==> src/rtl/bus_to_reg_pkg.sv <==
// rtl/bus_to_reg_pkg.sv - shared widths, reset value and FSM encoding for the bus-to-register writer
package bus_to_reg_pkg;

    localparam int          DATA_W_DEF    = 16;
    localparam logic [15:0] RESET_VAL_DEF = 16'h0000;

    // Encoding 2'd3 is unused and recovers to ST_IDLE.
    localparam logic [1:0] ST_IDLE  = 2'd0;
    localparam logic [1:0] ST_BEAT2 = 2'd1;
    localparam logic [1:0] ST_DONE  = 2'd2;

endpackage

==> src/rtl/bus_load_reg.sv <==
// rtl/bus_load_reg.sv - DATA_W-wide register with synchronous reset and load enable
module bus_load_reg #(
    parameter int                DATA_W    = 16,
    parameter logic [DATA_W-1:0] RESET_VAL = '0
) (
    input  logic              clk,
    input  logic              rst,
    input  logic              ld,
    input  logic [DATA_W-1:0] d,
    output logic [DATA_W-1:0] q
);

    logic [DATA_W-1:0] q_d;
    logic [DATA_W-1:0] q_q;

    always_comb begin
        q_d = q_q;
        if (ld) begin
            q_d = d;
        end
    end

    always_ff @(posedge clk) begin
        if (rst) begin
            q_q <= RESET_VAL;
        end else begin
            q_q <= q_d;
        end
    end

    assign q = q_q;

endmodule

==> src/rtl/bus_to_reg_1bit_sel.sv <==
// rtl/bus_to_reg_1bit_sel.sv - captures the data bus into R0/R1 (single or two-beat burst); BUS_TO_REG_PARITY_EN adds beat parity checking
module bus_to_reg_1bit_sel
    import bus_to_reg_pkg::*;
#(
    parameter int                DATA_W    = DATA_W_DEF,
    parameter logic [DATA_W-1:0] RESET_VAL = DATA_W'(RESET_VAL_DEF)
) (
    input  logic              CLK,
    input  logic              RST,
    input  logic [DATA_W-1:0] FROM_BUS,
    input  logic              SEL_BUS,
    input  logic              WR_REQ,
    input  logic              WR_BURST,
    input  logic              WR_ABORT,
`ifdef BUS_TO_REG_PARITY_EN
    input  logic              FROM_BUS_PAR,
    output logic              PAR_ERR,
`endif
    output logic              WR_RDY,
    output logic              WR_DONE,
    output logic              WR_ERR,
    output logic [DATA_W-1:0] R0,
    output logic [DATA_W-1:0] R1
);

    logic [1:0] state_d, state_q;
    logic       err_d, err_q;
    logic       xfer;
    logic       beat_ok;
    logic       ld0, ld1;
    logic       wr0, wr1;

    assign WR_RDY  = (state_q == ST_IDLE) || (state_q == ST_BEAT2);
    assign WR_DONE = (state_q == ST_DONE);
    assign WR_ERR  = err_q;
    assign xfer    = WR_REQ && WR_RDY;

`ifdef BUS_TO_REG_PARITY_EN
    logic par_err_d, par_err_q;

    assign beat_ok = (FROM_BUS_PAR == ^FROM_BUS);
    assign PAR_ERR = par_err_q;

    // An aborted BEAT2 offer never becomes a write, so it cannot raise a parity error.
    always_comb begin
        par_err_d = xfer && !beat_ok && !((state_q == ST_BEAT2) && WR_ABORT);
    end

    always_ff @(posedge CLK) begin
        if (RST) begin
            par_err_q <= 1'b0;
        end else begin
            par_err_q <= par_err_d;
        end
    end
`else
    assign beat_ok = 1'b1;
`endif

    always_comb begin
        state_d = state_q;
        err_d   = 1'b0;
        wr0     = 1'b0;
        wr1     = 1'b0;
        case (state_q)
            ST_IDLE: begin
                if (xfer) begin
                    if (WR_BURST) begin
                        wr0     = 1'b1;
                        state_d = ST_BEAT2;
                    end else begin
                        wr0     = !SEL_BUS;
                        wr1     = SEL_BUS;
                        state_d = ST_DONE;
                    end
                end
            end
            ST_BEAT2: begin
                if (WR_ABORT) begin
                    err_d   = 1'b1;
                    state_d = ST_IDLE;
                end else if (xfer) begin
                    wr1     = 1'b1;
                    state_d = ST_DONE;
                end
            end
            ST_DONE: state_d = ST_IDLE;
            default: state_d = ST_IDLE;
        endcase
    end

    assign ld0 = wr0 && beat_ok;
    assign ld1 = wr1 && beat_ok;

    always_ff @(posedge CLK) begin
        if (RST) begin
            state_q <= ST_IDLE;
            err_q   <= 1'b0;
        end else begin
            state_q <= state_d;
            err_q   <= err_d;
        end
    end

    bus_load_reg #(
        .DATA_W    (DATA_W),
        .RESET_VAL (RESET_VAL)
    ) u_reg0 (
        .clk (CLK),
        .rst (RST),
        .ld  (ld0),
        .d   (FROM_BUS),
        .q   (R0)
    );

    bus_load_reg #(
        .DATA_W    (DATA_W),
        .RESET_VAL (RESET_VAL)
    ) u_reg1 (
        .clk (CLK),
        .rst (RST),
        .ld  (ld1),
        .d   (FROM_BUS),
        .q   (R1)
    );

endmodule

==> config.mk <==
export PLATFORM = ihp-sg13g2
export DESIGN_NAME = bus_to_reg_1bit_sel
export DESIGN_NICKNAME = d
export VERILOG_FILES = /design/src/rtl/bus_to_reg_pkg.sv /design/src/rtl/bus_load_reg.sv /design/src/rtl/bus_to_reg_1bit_sel.sv
export SDC_FILE = /design/constraint.sdc
export NUM_CORES = 1
export LEC_CHECK = 0
export BUFFER_PORTS_ARGS = -buffer_cell sg13g2_buf_2
export CAP_MARGIN = 20
export CORE_AREA = 17 17 96 99
export CTS_CLUSTER_DIAMETER = 120
export DETAILED_ROUTE_END_ITERATION = 8
export DIE_AREA = 0 0 113 116
export GPL_TIMING_DRIVEN = 0
export PLACE_DENSITY = 0.78
export SLEW_MARGIN = 20
export SYNTH_ARGS = -nofsm -noshare
export SYNTH_HDL_FRONTEND = slang
export SYNTH_SLANG_ARGS = --single-unit
==> constraint.sdc <==
create_clock -name CLK -period 1.05 [get_ports CLK]
set_input_delay 0.1575 -clock CLK [delete_from_list [all_inputs] [get_ports CLK]]
set_output_delay 0.1575 -clock CLK [all_outputs]
set_load 0.03 [all_outputs]
# Yosys cells after proc, flatten, opt, wreduce, memory -nomap -nowiden
# Index checks and enable logic that the tools add are counted.
# W data, S select, Z words.
# classes
n_eq_ne	4
n_mux	14
bitwise	1
n_reduce_logical	6
# ops
cell	n
$mux W1	8
$mux W2	4
$pmux W2 S2	1
$ne A3 B3 Y1 const B	1
$eq A2 B1 Y1 const B	1
$eq A2 B2 Y1 const B	1
$logic_not A2 Y1	1
$ne A2 B2 Y1 const B	1
$pmux W1 S2	1
$reduce_and A2 Y1	1
$reduce_or A2 Y1	1
$logic_and A1 B1 Y1	1
$logic_not A1 Y1	1
$logic_or A1 B1 Y1	1
$not A1 Y1	1
# word_totals
ff_bits	35
input_bits	22
output_inout_bits	35
elab_cells	29

# Logic depth before layout (Yosys ltp)
# Gate-level depths: netlist (run 1).
# depth
depth_word	6
depth_mapped	7
depth_no_buf	4

# Hierarchy
# Synthesis (run 1) repeated with hierarchy kept, for this count alone.
# hier_totals
cells_unflattened	158
hier_area_um2	2971.9
# by_module_without_submodules
mod	n_inst	cells_per_inst	area_per_inst_um2	seq_area_each_um2
bus_load_reg	2	69	1322.7	783.8
bus_to_reg_1bit_sel	1	20	326.6	147.0

# Worst setup path before layout (run 1)
# Ideal clock, no wire load.
# synth_timing
path_type	flip-flop to flip-flop
from	register state_q[1]
to	register u_reg1.q_q[0] (netlist: u_reg1.q[0])
setup_time_ns	0.126
arrival_ns	0.812
t_required_ns	0.924
path_slack_ns	0.112
stages_incl_launch_ff	6
path_buffers	1
synth_period_minus_slack_ns	0.938
cell_sequence	dfrbpq_1 -> inv_1 -> nand2_1 -> buf_2 -> o21ai_1 -> a21oi_1
# synth_between
elab_chain_len	6
elab_cells_between_ends	8
classes_between	eq/ne (1); mux (4); reduce/logical (3)
# synth_rtl
item	line	text
start: declaration	bus_to_reg_1bit_sel.sv:26	logic [1:0] state_d, state_q;
start signal: assignment	bus_to_reg_1bit_sel.sv:100	state_q <= state_d;
$eq A2 B1 Y1 / $logic_not A2 Y1 (equally long branches)	bus_to_reg_1bit_sel.sv:33	assign WR_RDY = (state_q == ST_IDLE) || (state_q == ST_BEAT2);
$logic_or A1 B1 Y1 *	bus_to_reg_1bit_sel.sv:33	
via WR_RDY	bus_to_reg_1bit_sel.sv:19	output logic WR_RDY,
$logic_and A1 B1 Y1 *	bus_to_reg_1bit_sel.sv:36	assign xfer = WR_REQ && WR_RDY;
$mux W1	bus_to_reg_1bit_sel.sv:82	end else if (xfer) begin
$mux W1	bus_to_reg_1bit_sel.sv:79	if (WR_ABORT) begin
$pmux W1 S2 *	bus_to_reg_1bit_sel.sv:65	case (state_q)
end signal: assignment	bus_load_reg.sv:27	q_q <= q_d;
end: declaration	bus_load_reg.sv:14	logic [DATA_W-1:0] q_q;
# Mark *: on every way through the listed nets, which the timed path passes. The rest lies on a longest branch.
# A chain may end at the register's enable or synchronous reset.

# Worst setup path in the final report (run 1)
# layout_timing
from	register state_q[0]
to	register u_reg1.q_q[4] (netlist: u_reg1.q[4])
# layout_between
elab_chain_len	6
elab_cells_between_ends	8
classes_between	eq/ne (1); mux (4); reduce/logical (3)
# layout_rtl
item	line
$eq A2 B1 Y1 / $logic_not A2 Y1 (equally long branches)	bus_to_reg_1bit_sel.sv:33, bus_to_reg_1bit_sel.sv:65
$logic_or A1 B1 Y1	bus_to_reg_1bit_sel.sv:33
$logic_and A1 B1 Y1	bus_to_reg_1bit_sel.sv:36
$mux W1	bus_to_reg_1bit_sel.sv:82
$mux W1	bus_to_reg_1bit_sel.sv:79
$pmux W1 S2 *	bus_to_reg_1bit_sel.sv:65
# Every way passes the cells marked *; elsewhere a longest branch is shown, timed or not.

==> impl_metrics.toml, run 1 <==
[floorplanning]
chipWidth_um = 113
dieArea_um2 = 13100
ios = 57
coreArea_um2 = 6250
start_util_pct = 48.9
die_h_um = 116
placementRows = 21
nWellTaps = 0

[setup_path]
cp.arrival_ns = 1.10
cp_common_cell = "buf_4"
end_kind = "flop"
critPathBufInv = 4
cpPeakStageDelay_ns = 0.20
worst_path_max_delay_cell = "dfrbpq_2"
timing.critical_path.cells = "inv_2 -> mux2_1 -> buf_4 -> buf_8 -> buf_4 -> o21ai_1 -> a21oi_1"
crit_type = "reg -> reg"
critical-path-top-delay-family = "buffers and inverters"
cp_max_fo = 8
critical_path_required_ns = 1.16
start_kind = "flop"

[logic_synthesis]
synthCells = 167
ys_ff_latch = 35
synth_most_common_cell = "dfrbpq_1"
synthTopCellsByArea = "dfrbpq_1 (56%), a21oi_1 (6.5%), nand2_1 (5.9%)"
synth_common_cells = "dfrbpq_1 (35), nand2_1 (25), a21oi_1 (22)"
yosys_most_used_dff = "dfrbpq_1"
avgSynthCellArea_um2 = 18.3
synth_seq_area_share_pct = 56.1
syn_area_um2 = 3060
synth_warnings = 1
ys_types = 23
yosysTopAreaCellShare_pct = 56.1
synth.largest_area_cell = "dfrbpq_1"

[cts]
cts_sinks = 35
clk_latency_ns = 0.23
hold_buffers = 0
cts_tree = "built"
cts-htree-levels = 3
tritoncts.num_buffers = 9
cts_root_buf = "buf_4"
path_clk_slew_ns = 0.04
clk_path_buf_depth = 2

[run]
max_cap_viol_count = 0

[place]
placed_cell_area_um2 = 3870
io_buffers = 55
dp_hpwl_um = 5160
routabilityCongestion = 0.495
place_ws_ns = -0.384

[timing]
layout_min_cycle_time_ns = 0.993
fin_crit_sh_pct = 94.6
hold_viol = 0
fmax_mhz = 1010
rsz0062_at_grt = "yes"
setup_viol = 0
slew_viol_final = 0
drv_fanout = 0
tightest_slew_ns = 0.252
tns_ns = 0
relSlewSlack_pct = 89.9
layout_setup_ws_ns = 0.0569
skew_ns = 0.00538

[layout]
final_layout_size_suffix_gt1_share_pct = 37.2
filler_cell_count = 308
syn_to_final_growth_pct = 36.2
layout.nets = 307
n_antenna_cell = 0
fin_area_um2 = 4160

[power]
seqPwrFrac_pct = 64.5
netSwitchingFraction_pct = 19.3
switchingPower_uw = 569
pwr-share-comb_pct = 13.2
pwr-share-clk_pct = 22.3
peakVddDrop_v = 0.00488
powerDensity_nw_per_um2 = 707
internal_power_mw = 2.37
leakage_nw = 159

[global_routing]
antenna_found_initial = 0
grt_max_degree = 9
first_global_vias = 1579
grt_pass1_wl_um = 10300
grt_use_total_pct = 7.29
gr-total-overflow = 0

[detailed_routing]
finalWirelength_um = 6590
wl_metal4_um = 115
wl_metal2_um = 3430
highest_layer = "Metal4"
route.metal3.wl_um = 3040
drt-wirelength-per-cell_um = 22.9
ant_nets = 0
vias_per_cell = 5.07
remaining_drc_errors = 0
first_pass_iters = 4
num_vias = 1460
drt_iter0_drc = 123

[hold_path]
min_path_type = "in -> reg"

[status]
outcome = "complete, no violations"
sequential cells by signal (all words and copies together), names as in the netlist:
signal	count
u_reg0.q	16
WR_ERR	1
state_q	2
u_reg1.q	16
what timing repair did:
action                     4_1_cts  5_1_grt
resized for setup               14        7
pin swaps                        2        5
gates cloned                     0        0
setup buffers                    3        6
setup endpoints to repair       17       23
cell usage in the layout (no fill, tap or decap):
cell and count:
a21oi_1 22, a21oi_2 10, a22oi_1 1, and3_1 1, and4_1 1, buf_1 16
buf_16 1, buf_2 58, buf_4 16, buf_8 6, dfrbpq_1 33, dfrbpq_2 2
inv_1 6, inv_2 1, mux2_1 1, nand2_1 24, nand2_2 11, nand2b_1 1
nand2b_2 1, nand3_1 17, nor2_1 3, nor2b_1 3, nor2b_2 1, o21ai_1 17
tiehi 35
worst register-to-register path, stage by stage, from the launching register on:
cell and delay [ns]:
dfrbpq_2 0.20, inv_2 0.05, mux2_1 0.16, buf_4 0.10, buf_8 0.08, buf_4 0.09
o21ai_1 0.11, a21oi_1 0.08
path summary, 6_finish.rpt:
check	startpoint	to	slack (ns)	depth (start not counted)
worst min register to register	u_reg0.q[13]	u_reg0.q[13]	0.29	2
worst min-delay path	FROM_BUS[7]	u_reg0.q[7]	0.1	3
worst max register to register	state_q[0]	u_reg1.q[4]	0.06	7
worst max-delay path	state_q[0]	u_reg1.q[4]	0.06	7
per-stage QoR:
step | hold slack [ns] | util [%] | total power [mW] | std cells
finish | 0.0992 | 66.6 | 2.94 | 288
global route | 0.0787 | 66.6 | 3.05 | 288
CTS | 0.0934 | 65.6 | 2.94 | 283
detailed placement | 0.287 | 62.0 | 2.28 | 266
global placement | 0.288 | 60.8 | 2.26 | 256
floorplan | 0.251 | - | 2.15 | 201
layout make-up:
| class | instances | area (µm²) | share of cell area, % |
|---|---|---|---|
| buffer | 14 | 220 | 5.27 |
| multi-input combinational | 114 | 1090 | 26.2 |
| tie | 35 | 254 | 6.10 |
| sequential | 35 | 1720 | 41.3 |
| clock buffer | 9 | 131 | 3.14 |
| clock inverter | 5 | 27.2 | 0.654 |
| inverter | 2 | 12.7 | 0.305 |
| timing repair buffer | 74 | 711 | 17.1 |
routing by layer:
metal | vias up | track usage, %
Metal2 | 638 | 17.7
Metal3 | 21 | 12.0
Metal1 | 801 | -
Metal4 | 0 | 0
Metal5 | - | 0
cell families after synthesis:
group	count (synthesis)	share of synthesized area (%)
buffers and inverters	17	8.14
multiplexers	1	0.594
other	1	0.238
flip-flops	35	56.1
AO/OA/AOI/OAI	50	16.7
AND/OR/NAND/NOR	63	18.2
power by group through the flow:
| stage | clock, mW | combinational [mW] | sequential, mW |
|---|---|---|---|
| detailed placement | 0 | 0.358 | 1.92 |
| global route | 0.729 | 0.423 | 1.90 |
| global placement | 0 | 0.342 | 1.92 |
| CTS | 0.666 | 0.377 | 1.90 |
| floorplan | 0 | 0.177 | 1.97 |
| finish | 0.656 | 0.388 | 1.90 |
(Power assumes the default switching activity.)
==> inputs of run 2 (changes only) <==
CORE_AREA = 17 17 94 97   (was 17 17 96 99)
CTS_BUF_LIST = sg13g2_buf_4 sg13g2_buf_8   (was default)
DIE_AREA = 0 0 111 114   (was 0 0 113 116)
PLACE_DENSITY = 0.82   (was 0.78)
==> impl_metrics.toml, run 2 (synthesis results as in run 1) <==
[timing]
setup_viol = 0
drv_fanout = 0
hold_viol = 0
fmax_mhz = 978
relSlewSlack_pct = 90.5
rsz0062_at_grt = "yes"
skew_ns = 0.00249
fin_crit_sh_pct = 97.3
tightest_slew_ns = 0.239
slew_viol_final = 0
layout_min_cycle_time_ns = 1.02
whs_ns = 0.113

[detailed_routing]
vias_per_cell = 5.20
finalWirelength_um = 6570
first_pass_iters = 4
wl_metal4_um = 90
drt-wirelength-per-cell_um = 22.8
wl_metal2_um = 3440
drt_iter0_drc = 84
route.metal3.wl_um = 3020
ant_nets = 0
num_vias = 1497
remaining_drc_errors = 0

[power]
leakage_nw = 124
powerDensity_nw_per_um2 = 702
design_power_total_mw = 2.94
peakVddDrop_v = 0.00557

[setup_path]
ff2ff_setup_slack_ns = 0.03
cp_max_fo = 8
endpoint = "u_reg1.q[6]"
worstSetupStartpoint = "state_q[0]"
cp.arrival_ns = 1.12
critical_path_required_ns = 1.15
worstReg2RegEnd = "u_reg1.q[6]"
crit_type = "reg -> reg"
r2r-start = "state_q[0]"
end_kind = "flop"
r2r_cells = 7
start_kind = "flop"

[layout]
final_common_cell = "buf_2"
stdcell_count = 288
syn_to_final_growth_pct = 37.2
mostFrequentLayoutCells = "buf_2 (58), tiehi (35), dfrbpq_1 (33)"
n_antenna_cell = 0
final_layout_size_suffix_gt1_share_pct = 38.9
layout.nets = 307
filler_cell_count = 281

[cts]
clk_path_buf_depth = 2
cts-htree-levels = 3
cts_root_buf = "buf_4"
cts_tree = "built"
path_clk_slew_ns = 0.04
cts_sinks = 35
clk_latency_ns = 0.22
tritoncts.num_buffers = 9

[global_routing]
gr-total-overflow = 0
grt_use_total_pct = 7.71
antenna_found_initial = 0
grt_max_degree = 9
first_global_vias = 1633
grt_pass1_wl_um = 10500

[floorplanning]
dieArea_um2 = 12700
die_h_um = 114
placementRows = 20
ios = 57
chipWidth_um = 111
coreArea_um2 = 5770
start_util_pct = 53.0
nWellTaps = 0

[place]
io_buffers = 55
place_inst = 266
dp_hpwl_um = 5080
routabilityCongestion = 0.524

[status]
outcome = "complete, no violations"

[hold_path]
worstHoldPathCells = 3
min_path_type = "in -> reg"

[run]
max_cap_viol_count = 0
==> run 2: cell types whose count changed in the layout (fill, tap and decap cells not counted) <==
| cell | delta |
|---|---|
| a21oi_1 | -1 |
| a21oi_2 | +1 |
| buf_4 | -1 |
| buf_8 | +1 |
| nand2_1 | -4 |
| nand2_2 | +4 |
==> run 2: power breakdown <==
part / total, mW / internal [mW] / switching, mW
clock network: 0.643 / 0.328 / 0.315
logic: 0.399 / 0.170 / 0.228
registers: 1.90 / 1.88 / 0.0204
total: 2.94 / 2.38 / 0.564
==> run 2: final cells by class <==
cell class                      instances  area (µm²)  share of cell area [%]
Inverter                                2        12.7                   0.303
Buffer                                 14         229                    5.45
Multi-Input combinational cell        114        1110                    26.5
Tie cell                               35         254                    6.06
Clock buffer                            9         131                    3.12
Timing Repair Buffer                   74         711                    17.0
Clock inverter                          5        27.2                   0.649
Sequential cell                        35        1720                    41.0
==> run 2: how the worst min path moves through the flow <==
stage / endpoint / start
floorplan: state_q[1] / WR_REQ
global placement: u_reg0.q[10] / u_reg0.q[10]
detailed placement: u_reg0.q[13] / u_reg0.q[13]
CTS: u_reg0.q[9] / FROM_BUS[9]
global route: u_reg0.q[9] / FROM_BUS[9]
finish: u_reg0.q[9] / FROM_BUS[9]
==> run 2: per-layer routing <==
metal | vias up | GRT usage (%) | share of wire [%]
Metal3 | 15 | 12.1 | 46
Metal5 | - | 0 | 0.29
Metal1 | 800 | - | -
Metal2 | 679 | 19.9 | 52
Metal4 | 3 | 0 | 1.4
==> run 2: metrics by stage <==
step / instance area, µm² / setup slack [ns] / utilization, % / setup TNS [ns]
floorplan: 3300 / 0.112 / - / 0
global placement: 3800 / 0.0459 / 65.9 / 0
detailed placement: 3870 / -0.440 / 67.1 / -5.86
CTS: 4120 / 0.00394 / 71.3 / 0
global route: 4190 / -0.0159 / 72.6 / -0.0329
finish: 4190 / 0.0280 / 72.6 / 0
==> run 2: timing repair <==
action | 4_1_cts | 5_1_grt
pin swaps | 2 | 6
setup buffers | 4 | 5
hold buffers | 0 | 0
resized for setup | 14 | 13
setup endpoints to repair | 24 | 23
==> run 2: worst max-delay path, cell delays in order (launching register included) <==
cell      delay (ns)
dfrbpq_2        0.21
inv_2           0.05
mux2_1          0.18
buf_8           0.09
buf_8           0.08
buf_4           0.09
o21ai_1         0.11
a21oi_1         0.09
==> inputs of run 3 (changes only) <==
ABC_AREA = 0   (was default)
CORE_AREA = 20 20 97 100   (was 17 17 94 97)
DIE_AREA = 0 0 117 120   (was 0 0 111 114)
clock period = 1.1 ns   (was 1.05 ns; I/O delays follow)
==> impl_metrics.toml, run 3 (synthesis results as in run 1) <==
[setup_path]
start_kind = "flop"
cp_max_fo = 8
end_kind = "flop"
critical_path_required_ns = 1.18
worstSetupStartpoint = "state_q[1]"
ff2ff_setup_slack_ns = 0.01
r2r-start = "state_q[1]"
cp.arrival_ns = 1.17
crit_type = "reg -> reg"

[layout]
fin_area_um2 = 4110
final_util_pct = 70.8
final_layout_size_suffix_gt1_share_pct = 37.8
mostFrequentLayoutCells = "buf_2 (58), tiehi (35), dfrbpq_1 (33)"
multi_input_area_um2 = 1090
filler_cell_count = 297
seq_area_um2 = 1720
n_antenna_cell = 0
syn_to_final_growth_pct = 34.6
layout.nets = 302
final_common_cell = "buf_2"

[cts]
cts_sinks = 35
tritoncts.num_buffers = 9
cts-htree-levels = 3
clk_path_buf_depth = 2
cts_tree = "built"
cts_root_buf = "buf_4"
clk_latency_ns = 0.22
path_clk_slew_ns = 0.04
hold_buffers = 0

[detailed_routing]
finalWirelength_um = 6580
drt_iter0_drc = 50
ant_nets = 0
remaining_drc_errors = 0
drt-wirelength-per-cell_um = 23.2
num_vias = 1466
first_pass_iters = 4
vias_per_cell = 5.18

[timing]
setup_viol = 0
drv_fanout = 0
fin_crit_sh_pct = 99.1
hold_viol = 0
tightest_slew_ns = 0.258
relSlewSlack_pct = 89.7
slew_viol_final = 0
layout_min_cycle_time_ns = 1.09
fmax_mhz = 917
skew_ns = 0.00365

[floorplanning]
ios = 57
nWellTaps = 0
chipWidth_um = 117
coreArea_um2 = 5810
dieArea_um2 = 14000
start_util_pct = 52.6
placementRows = 20
die_h_um = 120

[global_routing]
gr-total-overflow = 0
grt_pass1_wl_um = 9960
grt_max_degree = 9
first_global_vias = 1547
grt_use_total_pct = 6.64
antenna_found_initial = 0
use_metal3_pct = 10.5
use_metal4_pct = 0
grt.busiest_layer = "Metal2"
grtUsagemetal2_pct = 16.9

[power]
design_power_total_mw = 2.80
peakVddDrop_v = 0.00499
leakage_nw = 130
powerDensity_nw_per_um2 = 680

[hold_path]
min_path_type = "in -> reg"
worstHoldStart = "FROM_BUS[2]"

[run]
max_cap_viol_count = 0

[place]
placed_cell_area_um2 = 3870
io_buffers = 55
routabilityCongestion = 0.524
dp_hpwl_um = 5230

[status]
outcome = "complete, no violations"
run 3: changes by cell type in the layout (fill, tap and decap cells not counted):
| cell | before | now |
|---|---|---|
| a21oi_1 | 21 | 22 |
| a21oi_2 | 11 | 10 |
| buf_1 | 16 | 12 |
| buf_4 | 15 | 16 |
| buf_8 | 7 | 5 |
| nand2_1 | 20 | 23 |
| nand2_2 | 15 | 12 |
run 3: what timing repair did:
| item | in CTS | in global routing |
|---|---|---|
| pin swaps | 0 | 3 |
| hold endpoints to repair | 0 | 0 |
| setup endpoints to repair | 17 | 17 |
| setup buffers | 1 | 2 |
| resized for setup | 8 | 9 |
run 3: cell type report:
class	instances	share of cell area [%]
plain buffers	15	5.91
tie cells	35	6.18
clock inverters	5	0.662
multi-input cells	114	26.6
clock buffers	9	3.18
inverters	2	0.309
repair buffers	68	15.4
flip-flops and latches	35	41.8
run 3: where the power goes:
| group | internal, mW | switching, mW |
|---|---|---|
| clock | 0.313 | 0.306 |
| sequential | 1.79 | 0.0195 |
| combinational | 0.152 | 0.212 |
run 3: per-layer routing:
layer / wire (µm) / share of wire, % / up-vias
Metal4: 113 / 1.7 / 0
Metal2: 3540 / 54 / 649
Metal1: - / - / 790
Metal3: 2930 / 45 / 27
Metal5: 0 / 0 / -
run 3: stage by stage:
step	cells	setup TNS, ns	worst slack [ns]	hold WS, ns
after floorplan	201	0	0.162	0.259
after global placement	256	0	0.101	0.287
after detailed placement	266	-4.29	-0.362	0.293
after CTS	281	0	0.00237	0.109
after global routing	283	-0.0231	-0.0202	0.0991
final	283	0	0.00988	0.123
run 3: path summary, 6_finish.rpt:
path | end | cells past startpoint
worst max-delay path | u_reg0.q[15] | 8
worst min-delay path | u_reg0.q[2] | 3
worst max register to register | u_reg0.q[15] | 8
worst min register to register | u_reg0.q[12] | 2
run 3: critical path: stages, from the launching register on:
cell	delay, ns
dfrbpq_2	0.20
nor2b_2	0.06
buf_8	0.08
buf_4	0.10
and3_1	0.13
buf_8	0.08
buf_1	0.12
nand2_1	0.09
a21oi_1	0.09
